--- config.mk ---
export PLATFORM = ihp-sg13g2
export DESIGN_NAME = seq_mag_cmp
export DESIGN_NICKNAME = d
export VERILOG_FILES = /design/src/rtl/seq_mag_cmp_pkg.sv /design/src/rtl/chunk_cmp.sv /design/src/rtl/seq_mag_cmp.sv
export SDC_FILE = /design/constraint.sdc
export NUM_CORES = 1
export LEC_CHECK = 0
export ABC_CLOCK_PERIOD_IN_PS = 1690
export BUFFER_PORTS_ARGS = -buffer_cell sg13g2_buf_2
export CORE_UTILIZATION = 30
export DETAILED_ROUTE_END_ITERATION = 10
export SLEW_MARGIN = 25
export SYNTH_ARGS = -nofsm -noshare
export SYNTH_HDL_FRONTEND = slang
export SYNTH_HIERARCHICAL = 1
export SYNTH_SLANG_ARGS = --single-unit
--- constraint.sdc ---
create_clock -name clk -period 1.69 [get_ports clk]
set_input_delay 0.2535 -clock clk [delete_from_list [all_inputs] [get_ports clk]]
set_output_delay 0.2535 -clock clk [all_outputs]
set_load 0.01 [all_outputs]
--- src/rtl/seq_mag_cmp_pkg.sv ---
// Shared types for the chunk-serial magnitude comparator: FSM states and
// the 3-bit {gt,eq,lt} result encoding with the cascade resolution rule.
package seq_mag_cmp_pkg;

  typedef enum logic [1:0] {IDLE, CMP, DONE} state_t;

  typedef logic [2:0] res_t;  // {gt, eq, lt}

  localparam res_t RES_GT   = 3'b100;
  localparam res_t RES_EQ   = 3'b010;
  localparam res_t RES_LT   = 3'b001;
  localparam res_t RES_NONE = 3'b000;

  // With eq clear, each output is the inverse of the opposite input; this
  // gives the (1,0,1) and (0,0,0) results for the degenerate cascades.
  function automatic res_t cascade_res(input logic gt, input logic eq, input logic lt);
    if (eq) return RES_EQ;
    return {~lt, 1'b0, ~gt};
  endfunction

endpackage

--- src/rtl/chunk_cmp.sv ---
// Combinational CHUNK-bit magnitude compare; sgn selects two's-complement.
module chunk_cmp #(
  parameter int CHUNK = 4
) (
  input  logic [CHUNK-1:0] x,
  input  logic [CHUNK-1:0] y,
  input  logic             sgn,
  output logic             gt,
  output logic             eq,
  output logic             lt
);

  logic [CHUNK-1:0] xb, yb;

  // Flipping the sign bit maps two's-complement order onto unsigned order.
  always_comb begin
    xb = x;
    yb = y;
    if (sgn) begin
      xb[CHUNK-1] = ~x[CHUNK-1];
      yb[CHUNK-1] = ~y[CHUNK-1];
    end
  end

  assign gt = (xb > yb);
  assign eq = (xb == yb);
  assign lt = (xb < yb);

endmodule

--- src/rtl/seq_mag_cmp.sv ---
// Sequential magnitude comparator: walks operands CHUNK bits per cycle from
// the MSB end, stops at the first differing chunk, else resolves via cascade.
module seq_mag_cmp
  import seq_mag_cmp_pkg::*;
#(
  parameter int WIDTH  = 16,
  parameter int CHUNK  = 4,
  parameter int SIGNED = 0
) (
  input  logic                              clk,
  input  logic                              rst,
  input  logic                              start,
  input  logic [WIDTH-1:0]                  a,
  input  logic [WIDTH-1:0]                  b,
  input  logic                              i_gt,
  input  logic                              i_eq,
  input  logic                              i_lt,
  output logic                              busy,
  output logic                              done,
  output logic                              q_gt,
  output logic                              q_eq,
  output logic                              q_lt,
  output logic [$clog2(WIDTH/CHUNK):0]      n_used
);

  localparam int NCHUNK = WIDTH / CHUNK;
  localparam int IW     = (NCHUNK > 1) ? $clog2(NCHUNK) : 1;
  localparam int NW     = $clog2(NCHUNK) + 1;

  state_t           state, state_nxt;
  logic [IW-1:0]    idx;
  logic [WIDTH-1:0] a_r, b_r;
  logic             c_gt_r, c_eq_r, c_lt_r;

  logic             load, step, publish;
  res_t             res_nxt;
  logic [NW-1:0]    n_nxt;

  logic [CHUNK-1:0] ca, cb;
  logic             top_sgn;
  logic             k_gt, k_eq, k_lt;

  assign ca      = a_r[idx*CHUNK +: CHUNK];
  assign cb      = b_r[idx*CHUNK +: CHUNK];
  // Only the most significant chunk carries the sign.
  assign top_sgn = (SIGNED != 0) && (idx == IW'(NCHUNK - 1));

  chunk_cmp #(.CHUNK(CHUNK)) u_chunk_cmp (
    .x   (ca),
    .y   (cb),
    .sgn (top_sgn),
    .gt  (k_gt),
    .eq  (k_eq),
    .lt  (k_lt)
  );

  always_ff @(posedge clk or posedge rst) begin
    if (rst) state <= IDLE;
    else     state <= state_nxt;
  end

  always_comb begin
    state_nxt = state;
    load      = 1'b0;
    step      = 1'b0;
    publish   = 1'b0;
    res_nxt   = RES_NONE;
    n_nxt     = '0;
    case (state)
      IDLE: begin
        if (start) begin
          load      = 1'b1;
          state_nxt = CMP;
        end
      end
      CMP: begin
        if (!k_eq) begin
          publish   = 1'b1;
          res_nxt   = {k_gt, 1'b0, k_lt};
          n_nxt     = NW'(NCHUNK - int'(idx));
          state_nxt = DONE;
        end else if (idx != '0) begin
          step = 1'b1;
        end else begin
          publish   = 1'b1;
          res_nxt   = cascade_res(c_gt_r, c_eq_r, c_lt_r);
          n_nxt     = NW'(NCHUNK);
          state_nxt = DONE;
        end
      end
      DONE:    state_nxt = IDLE;
      default: state_nxt = IDLE;
    endcase
  end

  always_ff @(posedge clk or posedge rst) begin
    if (rst) begin
      idx    <= '0;
      a_r    <= '0;
      b_r    <= '0;
      c_gt_r <= 1'b0;
      c_eq_r <= 1'b0;
      c_lt_r <= 1'b0;
      q_gt   <= 1'b0;
      q_eq   <= 1'b0;
      q_lt   <= 1'b0;
      n_used <= '0;
    end else begin
      if (load) begin
        a_r    <= a;
        b_r    <= b;
        c_gt_r <= i_gt;
        c_eq_r <= i_eq;
        c_lt_r <= i_lt;
        idx    <= IW'(NCHUNK - 1);
      end else if (step) begin
        idx <= idx - 1'b1;
      end
      if (publish) begin
        {q_gt, q_eq, q_lt} <= res_nxt;
        n_used             <= n_nxt;
      end
    end
  end

  assign busy = (state == CMP);
  assign done = (state == DONE);

endmodule

==> results of run 1 <==
## state kept, by name (all words and copies together), names as in the netlist
name	cells
c_lt_r	1
idx	2
q_eq	1
c_gt_r	1
b_r	16
a_r	16
c_eq_r	1
q_gt	1
state	2
n_used	3
q_lt	1
## worst max-delay path by stage
| stage | to | slack (ns) |
|---|---|---|
| detailed placement | q_eq$_DFFE_PP0P_ | 0.08 |
| CTS | q_eq$_DFFE_PP0P_ | 0.05 |
| finish | q_eq$_DFFE_PP0P_ | 0.15 |
| global route | q_eq$_DFFE_PP0P_ | 0.03 |
| floorplan | q_lt$_DFFE_PP0P_ | 0.23 |
| global placement | idx[1]$_DFFE_PP0P_ | 0.12 |
## cells in the mapped netlist (all sizes together)
| cell | n |
|---|---|
| nor4 | 2 |
| o21ai | 9 |
| a21oi | 5 |
| nand3 | 4 |
| nor3 | 6 |
| tielo | 1 |
| nand2b | 4 |
| dfrbpq | 45 |
| mux4 | 8 |
| or2 | 2 |
| nor2 | 6 |
| nand4 | 2 |
| mux2 | 36 |
| nor2b | 4 |
| a22oi | 2 |
| nand3b | 1 |
| nand2 | 9 |
| xor2 | 1 |
| xnor2 | 1 |
| and2 | 2 |
| buf | 9 |
| inv | 7 |
## placed cells by master (no fill, tap or decap), types with 4 or more instances in the layout
cell type  synthesis  final
mux2_1            18     18
nand3_1            4      4
o21ai_1            9      9
nor3_1             6      6
nand2_1            9      9
nor2_1             5      5
buf_2              2     47
inv_1              6      9
buf_1              1     18
a21oi_1            5      5
mux4_1             8      8
mux2_2            18     18
buf_4              2     10
nor2b_1            4      4
dfrbpq_1          45     43
## power by group
| part | switching (uW) | internal (uW) | total (uW) |
|---|---|---|---|
| registers | 188 | 2100 | 2290 |
| logic | 514 | 759 | 1270 |
| clock network | 230 | 201 | 432 |
| total | 932 | 3060 | 3990 |
## through the flow
stage                     power, uW  std cells  hold slack (ns)   util
after detailed placement       3590        224            0.287  0.337
after global placement         3570        224            0.286  0.337
after floorplan                3340        167            0.296      -
after global routing           4220        236            0.179  0.349
final                          3990        236            0.207  0.349
after CTS                      4020        236            0.194  0.348
## layer usage
| metal | global-route usage | routed length (um) | vias up | share of wire |
|---|---|---|---|---|
| Metal5 | 0 | 0 | - | 0 |
| Metal1 | - | - | 772 | - |
| Metal4 | 0 | 27 | 0 | 0.0041 |
| Metal3 | 0.0799 | 3330 | 8 | 0.50 |
| Metal2 | 0.0919 | 3300 | 619 | 0.50 |
## cell type report
class / count / area, um2 / share of cell area
inverter: 7 / 39.9 / 0.00879
multi-input combinational: 104 / 1560 / 0.343
sequential: 45 / 2210 / 0.486
timing repair buffer: 66 / 572 / 0.126
clock buffer: 9 / 131 / 0.0288
tie: 2 / 14.5 / 0.00320
clock inverter: 3 / 16.3 / 0.00360
## cells by family after synthesis
kind of cell,after synthesis,share of synthesized area
AO/OA/AOI/OAI,16,0.0374
XOR/XNOR,2,0.00729
buffers and inverters,16,0.0529
flip-flops,45,0.554
multiplexers,44,0.249
other,1,0.00182
AND/OR/NAND/NOR,42,0.0980
## what timing repair did
action,4_1_cts,5_1_grt
gates resized for setup,0,3
hold endpoints to repair,0,0
hold buffers,0,0
endpoints found under the setup margin,0,5
==> impl_metrics.env, run 1 <==
export IMPL_crit_buf_inv=3
export IMPL_min_from="i_lt"
export IMPL_h_tree_depth=3
export IMPL_slowest_stage="mux4_1"
export IMPL_clock_sinks=45
export IMPL_wirelength_um=6660
export IMPL_drcViolationCount=0
export IMPL_grt_pass1_wl_um=10300
export IMPL_cpLargestDelayFamily="simple AND/OR/NAND/NOR gates"
export IMPL_endpoint_kind="flip-flop"
export IMPL_nNetsFinal=273
export IMPL_start_kind="flip-flop"
export IMPL_min_path_type="in -> reg"
export IMPL_slew_limit_headroom=0.877
export IMPL_cts_tree="built"
export IMPL_fmax_ghz=0.647
export IMPL_critPathMaxFanout=8
export IMPL_postCtsSetupRepairBufs=0
export IMPL_cp_depth=9
export IMPL_synth_top_cell_by_area="dfrbpq_1"
export IMPL_dr_pass1_iters=4
export IMPL_whs_path_depth=2
export IMPL_grt_setup_unrepaired="no"
export IMPL_wl_per_cell_um=28.2
export IMPL_avgSynthCellArea_um2=24.0
export IMPL_port_buffers=45
export IMPL_rr_endpoint="q_eq$_DFFE_PP0P_"
export IMPL_n_fill_cell=836
export IMPL_ys_types=31
export IMPL_drv_fanout=0
export IMPL_ys_warn_count=4
export IMPL_cp_arrival_ns=1.66
export IMPL_reg2reg_slack_ns=0.15
export IMPL_area_growth_pct=14.0
export IMPL_setup_tns_final_ns=0
export IMPL_status="completed"
export IMPL_path_cells="buf_4, mux4_1, nand2b_2, nand3_1, nor4_2, buf_2, buf_1, nand4_1, nand3_1"
export IMPL_hold_violations=0
export IMPL_post_route_min_period_ns=1.54
export IMPL_fin_area_mm2=0.00454
export IMPL_dr_first_iter_drc_count=58
export IMPL_taps=0
export IMPL_setup_viol=0
export IMPL_grt_overflow=0
export IMPL_dp_hpwl_um=5300
export IMPL_root_buffer="buf_4"
export IMPL_seq_area_frac_synth=0.554
export IMPL_finClkSkew_ns=0.00563
export IMPL_whs_endpoint="c_lt_r$_DFFE_PP0P_"
export IMPL_peakVddDrop_mv=4.33
export IMPL_synth_seq_cells=45
export IMPL_synth_area_leaders="dfrbpq_1 55%, mux2_2 9.0%, mux2_1 8.2%"
export IMPL_powerDensity_mw_per_mm2=880
export IMPL_clock_latency_ns=0.23
export IMPL_synth_top_cell_area_share=0.554
export IMPL_cap_violations=0
export IMPL_vias=1399
export IMPL_die_area_mm2=0.0226
export IMPL_worst_setup_path_type="reg -> reg"
export IMPL_slowest_delay_ns=0.24
export IMPL_io_pins=46
export IMPL_vias_per_cell=5.93
export IMPL_ant_nets=0
export IMPL_tightest_slew_ns=0.309
export IMPL_cp_startpoint="idx[0]$_DFFE_PP0P_"
export IMPL_grt_pass1_vias=1608
export IMPL_crit_top_cell="nand3_1"
export IMPL_initial_utilization=0.306
export IMPL_diodes=0
export IMPL_syn_cell_area_mm2=0.00398
export IMPL_reg2reg_depth=9
export IMPL_core_area_mm2=0.0130
export IMPL_required_ns=1.80
export IMPL_grt_max_degree=9
export IMPL_syn_inst=166
export IMPL_cts_buffers=9
export IMPL_slew_viol_final=0
export IMPL_period_share=0.914
export IMPL_place_gp_congestion=0.497
export IMPL_place_ws_ns=0.0775
export IMPL_setup_ws_ns=0.145
export IMPL_fp_dieH_um=150
export IMPL_clk_pin_slew_worst_paths_ns=0.05
export IMPL_r2r_start="idx[0]$_DFFE_PP0P_"
export IMPL_fp_dieW_um=150
export IMPL_dpl_cell_area_mm2=0.00438
export IMPL_p_leak_uw=0.553
export IMPL_grt_antenna_before_repair=0
export IMPL_rows=30
export IMPL_clockBufferDepth=2
export IMPL_drive_above_1_share=0.347
export IMPL_grtUsageTotal=0.0427
Power figures use the tool's default switching activity.
==> run 2: changes to the inputs <==
--- a/config.mk
+++ b/config.mk
@@ -9,6 +9,7 @@
 export BUFFER_PORTS_ARGS = -buffer_cell sg13g2_buf_2
 export CORE_UTILIZATION = 30
 export DETAILED_ROUTE_END_ITERATION = 10
+export PLACE_DENSITY = 0.48
 export SLEW_MARGIN = 25
 export SYNTH_ARGS = -nofsm -noshare
 export SYNTH_HDL_FRONTEND = slang
==> run 2 against run 1 <==
Core utilization increased by 0.14 points. Die area did not move. Hold slack worse by 0.0025 ns. Register-to-register slack hardly changed. Non-clock buffer count up 2. Sequential share of layout area is 0.19 points lower. Final area increased by 0.40%. Worst setup slack worse by 0.013 ns. Clock-buffer cell count unchanged. Critical path depth fell by 1. First-iteration DRC count fell by 17%. Via count rose by 3.8%.
==> impl_metrics.env, run 2 (synthesis gave the netlist of run 1 again) <==
export IMPL_place_gp_congestion=0.499
export IMPL_nNetsFinal=275
export IMPL_vias_per_cell=6.10
export IMPL_switching_share=0.236
export IMPL_setup_viol=0
export IMPL_port_buffers=45
export IMPL_io_pins=46
export IMPL_rows=30
export IMPL_p_leak_uw=0.552
export IMPL_cp_arrival_ns=1.68
export IMPL_combPwrFrac=0.317
export IMPL_p_switching_uw=945
export IMPL_min_path_type="in -> reg"
export IMPL_cts_tree="built"
export IMPL_area_growth_pct=14.5
export IMPL_finClkSkew_ns=0.00360
export IMPL_drcViolationCount=0
export IMPL_final_common_cell="buf_2"
export IMPL_reg_top3="a_r: 16 flops, b_r: 16 flops, n_used: 3 flops"
export IMPL_finalNonFillerCells=238
export IMPL_grt_pass1_wl_um=10800
export IMPL_grt_overflow=0
export IMPL_root_buffer="buf_4"
export IMPL_status="completed"
export IMPL_initial_utilization=0.306
export IMPL_clock_latency_ns=0.24
export IMPL_final_cell_mix="49 x buf_2, 43 x dfrbpq_1, 18 x mux2_1, 18 x mux2_2, 18 x buf_1"
export IMPL_worst_setup_path_type="reg -> reg"
export IMPL_critPathMaxFanout=7
export IMPL_grt_pass1_vias=1682
export IMPL_clk_pin_slew_worst_paths_ns=0.05
export IMPL_clock_sinks=45
export IMPL_dpl_cell_area_mm2=0.00439
export IMPL_wl_metal4_um=54
export IMPL_grt_setup_unrepaired="no"
export IMPL_setup_tns_final_ns=0
export IMPL_ctsHoldBuffers=0
export IMPL_grtUsageTotal=0.0452
export IMPL_ant_nets=0
export IMPL_grt_antenna_before_repair=0
export IMPL_drv_fanout=0
export IMPL_dp_hpwl_um=5560
export IMPL_wirelength_um=7070
export IMPL_metal3_length_um=3590
export IMPL_peakVddDrop_mv=6.02
export IMPL_core_area_mm2=0.0130
export IMPL_vias=1452
export IMPL_cts_buffers=9
export IMPL_wl_metal2_um=3430
export IMPL_post_route_min_period_ns=1.56
export IMPL_pwr_share_clk=0.111
export IMPL_fp_dieW_um=150
export IMPL_required_ns=1.81
export IMPL_cap_violations=0
export IMPL_hold_violations=0
export IMPL_n_fill_cell=831
export IMPL_taps=0
export IMPL_period_share=0.922
export IMPL_grt_max_degree=9
export IMPL_die_area_mm2=0.0226
export IMPL_fin_area_mm2=0.00456
export IMPL_clockBufferDepth=2
export IMPL_fp_dieH_um=150
export IMPL_start_kind="flip-flop"
export IMPL_endpoint_kind="flip-flop"
export IMPL_drive_above_1_share=0.353
export IMPL_tightest_slew_ns=0.247
export IMPL_diodes=0
export IMPL_seq_power_share=0.573
export IMPL_p_int_uw=3060
export IMPL_dr_first_iter_drc_count=48
export IMPL_slew_limit_headroom=0.901
export IMPL_fmax_ghz=0.642
export IMPL_wl_per_cell_um=29.7
export IMPL_powerDensity_mw_per_mm2=880
export IMPL_h_tree_depth=3
export IMPL_slew_viol_final=0
export IMPL_dp_cells=225
export IMPL_dr_pass1_iters=4
[run 2: cell count changes in the layout (fill, tap and decap cells not counted)]
cell,change
buf_2,+2
[run 2: what timing repair did]
| item | CTS | global route |
|---|---|---|
| endpoints found under the setup margin | 2 | 7 |
| gates resized for setup | 1 | 3 |
| setup buffers | 0 | 1 |
| pin swaps | 0 | 1 |
[run 2: cell type report]
class	count	area, um2	area share
Timing Repair Buffer	68	590	0.129
Clock inverter	3	16.3	0.00358
Sequential cell	45	2210	0.484
Clock buffer	9	131	0.0287
Multi-Input combinational cell	104	1560	0.342
Inverter	7	39.9	0.00876
Tie cell	2	14.5	0.00318
[run 2: metrics by stage]
step / power (uW) / hold slack (ns) / worst slack [ns] / utilization
floorplan: 3340 / 0.296 / 0.231 / -
global placement: 3600 / 0.292 / 0.0701 / 0.337
detailed placement: 3600 / 0.288 / -0.0119 / 0.337
CTS: 4040 / 0.194 / 0.00459 / 0.349
global route: 4250 / 0.176 / 0.0101 / 0.350
finish: 4010 / 0.204 / 0.133 / 0.350
[run 2: path summary, 6_finish.rpt]
kind                       slack [ns]             startpoint                     to  depth (start not counted)
min                              0.20                   b[4]     b_r[4]$_DFFE_PP0P_                          2
max in group asynchronous        0.93                    rst     a_r[6]$_DFFE_PP0P_                          4
min reg2reg                      0.30  n_used[1]$_DFFE_PP0P_  n_used[1]$_DFFE_PP0P_                          2
max                              0.13     idx[0]$_DFFE_PP0P_       q_eq$_DFFE_PP0P_                          8
min in group asynchronous        0.31                    rst     b_r[9]$_DFFE_PP0P_                          2
max reg2reg                      0.13     idx[0]$_DFFE_PP0P_       q_eq$_DFFE_PP0P_                          8
[run 2: power by group through the flow]
stage	logic (uW)	clock network, uW	registers (uW)
after CTS	1270	452	2310
after detailed placement	1270	0	2330
after global placement	1260	0	2350
after floorplan	1100	0	2240
after global routing	1400	498	2350
final	1270	443	2300
[run 2: metal layers]
metal | track usage | vias up | share of wire
Metal4 | 0 | 0 | 0.0076
Metal3 | 0.0814 | 11 | 0.51
Metal1 | - | 777 | -
Metal5 | 0 | - | 0
Metal2 | 0.101 | 664 | 0.49
[run 2: critical path: stages, from the launching register on]
cell and delay (ns):
dfrbpq_2 0.26, mux4_1 0.29, xnor2_1 0.09, nand3_1 0.16, nor4_2 0.20, buf_2 0.15, buf_1 0.12, nand4_1 0.11
nand3_1 0.06
==> run 3: changes to the inputs <==
--- a/config.mk
+++ b/config.mk
@@ -5,6 +5,7 @@
 export SDC_FILE = /design/constraint.sdc
 export NUM_CORES = 1
 export LEC_CHECK = 0
+export ABC_AREA = 1
 export ABC_CLOCK_PERIOD_IN_PS = 1690
 export BUFFER_PORTS_ARGS = -buffer_cell sg13g2_buf_2
 export CORE_UTILIZATION = 30
==> run 3 against run 2 <==
Non-clock buffer count up 5. First-iteration DRC count is 2.1% lower. Register-to-register slack barely moved. Clock power decreased by 2%. Via count rose by 12%. Critical endpoint is now idx[1]$_DFFE_PP0P_.
==> impl_metrics.env, run 3 <==
export IMPL_initial_utilization=0.307
export IMPL_ant_nets=0
export IMPL_slew_limit_headroom=0.866
export IMPL_synth_main_ff_cell="dfrbpq_1"
export IMPL_ctsHoldBuffers=0
export IMPL_status="completed"
export IMPL_cpLargestDelayFamily="simple AND/OR/NAND/NOR gates"
export IMPL_synth_seq_cells=45
export IMPL_seq_area_frac_synth=0.553
export IMPL_tightest_slew_ns=0.337
export IMPL_setup_tns_final_ns=0
export IMPL_clk_pin_slew_worst_paths_ns=0.04
export IMPL_netlist_top_cells_count="45 x dfrbpq_1, 37 x nand2_1, 25 x mux2_1"
export IMPL_cp_arrival_ns=1.68
export IMPL_clock_latency_ns=0.23
export IMPL_fp_dieH_um=150
export IMPL_crit_buf_inv=6
export IMPL_cts_tree="built"
export IMPL_grt_overflow=0
export IMPL_grt_max_degree=9
export IMPL_path_cells="buf_1, inv_1, a21oi_1, o21ai_1, nand3_1, xnor2_1, nand2_2, inv_2, nand2_2, inv_1, inv_1, nor2_2, inv_1, o21ai_1, nand2_1"
export IMPL_grtUsageTotal=0.0463
export IMPL_clockBufferDepth=2
export IMPL_required_ns=1.81
export IMPL_min_path_type="in -> reg"
export IMPL_rows=30
export IMPL_grt_antenna_before_repair=0
export IMPL_fmax_ghz=0.639
export IMPL_drive_above_1_share=0.258
export IMPL_grt_pass1_vias=1798
export IMPL_syn_inst=226
export IMPL_synth_top_cell_by_area="dfrbpq_1"
export IMPL_grt_pass1_wl_um=11200
export IMPL_synth_most_common_cell="dfrbpq_1"
export IMPL_vias_per_cell=5.40
export IMPL_p_leak_uw=0.543
export IMPL_wirelength_um=7370
export IMPL_final_common_cell="buf_2"
export IMPL_post_route_min_period_ns=1.56
export IMPL_vias=1632
export IMPL_avgSynthCellArea_um2=17.6
export IMPL_port_buffers=45
export IMPL_period_share=0.925
export IMPL_clock_sinks=45
export IMPL_cts_buffers=9
export IMPL_wl_metal2_um=3780
export IMPL_slew_viol_final=0
export IMPL_die_area_mm2=0.0226
export IMPL_area_growth_pct=16.6
export IMPL_worst_setup_path_type="reg -> reg"
export IMPL_endpoint_kind="flip-flop"
export IMPL_dr_pass1_iters=4
export IMPL_start_kind="flip-flop"
export IMPL_top_layer="Metal4"
export IMPL_dr_first_iter_drc_count=47
export IMPL_nNetsFinal=339
export IMPL_powerDensity_mw_per_mm2=852
export IMPL_drv_fanout=0
export IMPL_setup_viol=0
export IMPL_h_tree_depth=3
export IMPL_slowest_delay_ns=0.23
export IMPL_taps=0
export IMPL_n_fill_cell=853
export IMPL_reg_top3="a_r: 16 flops, b_r: 16 flops, n_used: 3 flops"
export IMPL_ys_types=22
export IMPL_utilization=0.357
export IMPL_dp_hpwl_um=5820
export IMPL_finClkSkew_ns=0.00374
export IMPL_syn_cell_area_mm2=0.00399
export IMPL_place_gp_congestion=0.490
export IMPL_drcViolationCount=0
export IMPL_slowest_stage="dfrbpq_2"
export IMPL_metal3_length_um=3530
export IMPL_hold_violations=0
export IMPL_wl_per_cell_um=24.4
export IMPL_core_area_mm2=0.0130
export IMPL_fp_dieW_um=150
export IMPL_io_pins=46
export IMPL_peakVddDrop_mv=12.2
export IMPL_cap_violations=0
export IMPL_synth_area_leaders="dfrbpq_1 55%, mux2_1 11%, nand2_1 6.7%"
export IMPL_final_cell_mix="51 x buf_2, 43 x dfrbpq_1, 37 x nand2_1"
export IMPL_critPathMaxFanout=7
export IMPL_crit_top_cell="inv_1"
export IMPL_root_buffer="buf_4"
export IMPL_synth_top_cell_area_share=0.553
export IMPL_wl_metal4_um=69
export IMPL_diodes=0
export IMPL_ys_warn_count=4
## run 3: metal layers
layer,up-vias,track usage
Metal4,0,0
Metal3,6,0.0806
Metal2,710,0.107
Metal1,916,-
Metal5,-,0
## run 3: layout make-up
cell class | count | area, um2 | area share
clock buffer | 9 | 131 | 0.0281
clock inverter | 3 | 16.3 | 0.00351
inverter | 27 | 154 | 0.0332
multi-input combinational | 143 | 1480 | 0.318
sequential | 45 | 2210 | 0.475
tie | 2 | 14.5 | 0.00312
timing repair buffer | 73 | 646 | 0.139
## run 3: path summary, 6_finish.rpt
kind                                           from             endpoint  slack, ns  cells past startpoint
max in group asynchronous                       rst     q_gt$_DFFE_PP0P_       0.97                      4
worst max register to register   idx[1]$_DFFE_PP0P_   idx[1]$_DFFE_PP0P_       0.13                     15
worst max-delay path             idx[1]$_DFFE_PP0P_   idx[1]$_DFFE_PP0P_       0.13                     15
worst min-delay path                          a[14]  a_r[14]$_DFFE_PP0P_       0.19                      3
worst min register to register  a_r[15]$_DFFE_PP0P_  a_r[15]$_DFFE_PP0P_       0.29                      2
min in group asynchronous                       rst  b_r[11]$_DFFE_PP0P_       0.37                      2
## run 3: per-stage QoR
step / hold slack (ns) / cells / power [uW] / worst slack (ns) / instance area (um2)
floorplan: 0.267 / 227 / 3230 / 0.307 / 4000
global placement: 0.288 / 283 / 3540 / 0.0506 / 4450
detailed placement: 0.289 / 283 / 3540 / 0.0157 / 4450
CTS: 0.181 / 295 / 3980 / 0.0161 / 4590
global route: 0.165 / 302 / 4220 / -0.0280 / 4650
finish: 0.194 / 302 / 3960 / 0.126 / 4650
## run 3: what timing repair did
item / CTS / global route
setup buffers: 0 / 7
endpoints found under the setup margin: 0 / 9
resized for setup: 0 / 3
## run 3: where the power goes
| part | internal [uW] | total [uW] | switching, uW |
|---|---|---|---|
| registers | 2090 | 2250 | 161 |
| logic | 626 | 1280 | 650 |
| clock network | 201 | 436 | 234 |
## run 3: logic make-up (layout without fill, tap and decap cells)
logic type             after synthesis  in the layout  share of synthesized area
flip-flops                          45             45                      0.553
buffers and inverters               37            112                     0.0742
XOR/XNOR                             4              4                     0.0146
other                                1              2                    0.00182
multiplexers                        25             25                      0.114
AO/OA/AOI/OAI                       25             25                     0.0569
AND/OR/NAND/NOR                     89             89                      0.186
## run 3: worst reg2reg max path, stage by stage, from the launching register on
cell and delay (ns):
dfrbpq_2 0.23, buf_1 0.12, inv_1 0.07, a21oi_1 0.04
o21ai_1 0.06, nand3_1 0.15, xnor2_1 0.14, nand2_2 0.09
inv_2 0.04, nand2_2 0.05, inv_1 0.05, inv_1 0.05
nor2_2 0.11, inv_1 0.09, o21ai_1 0.10, nand2_1 0.06
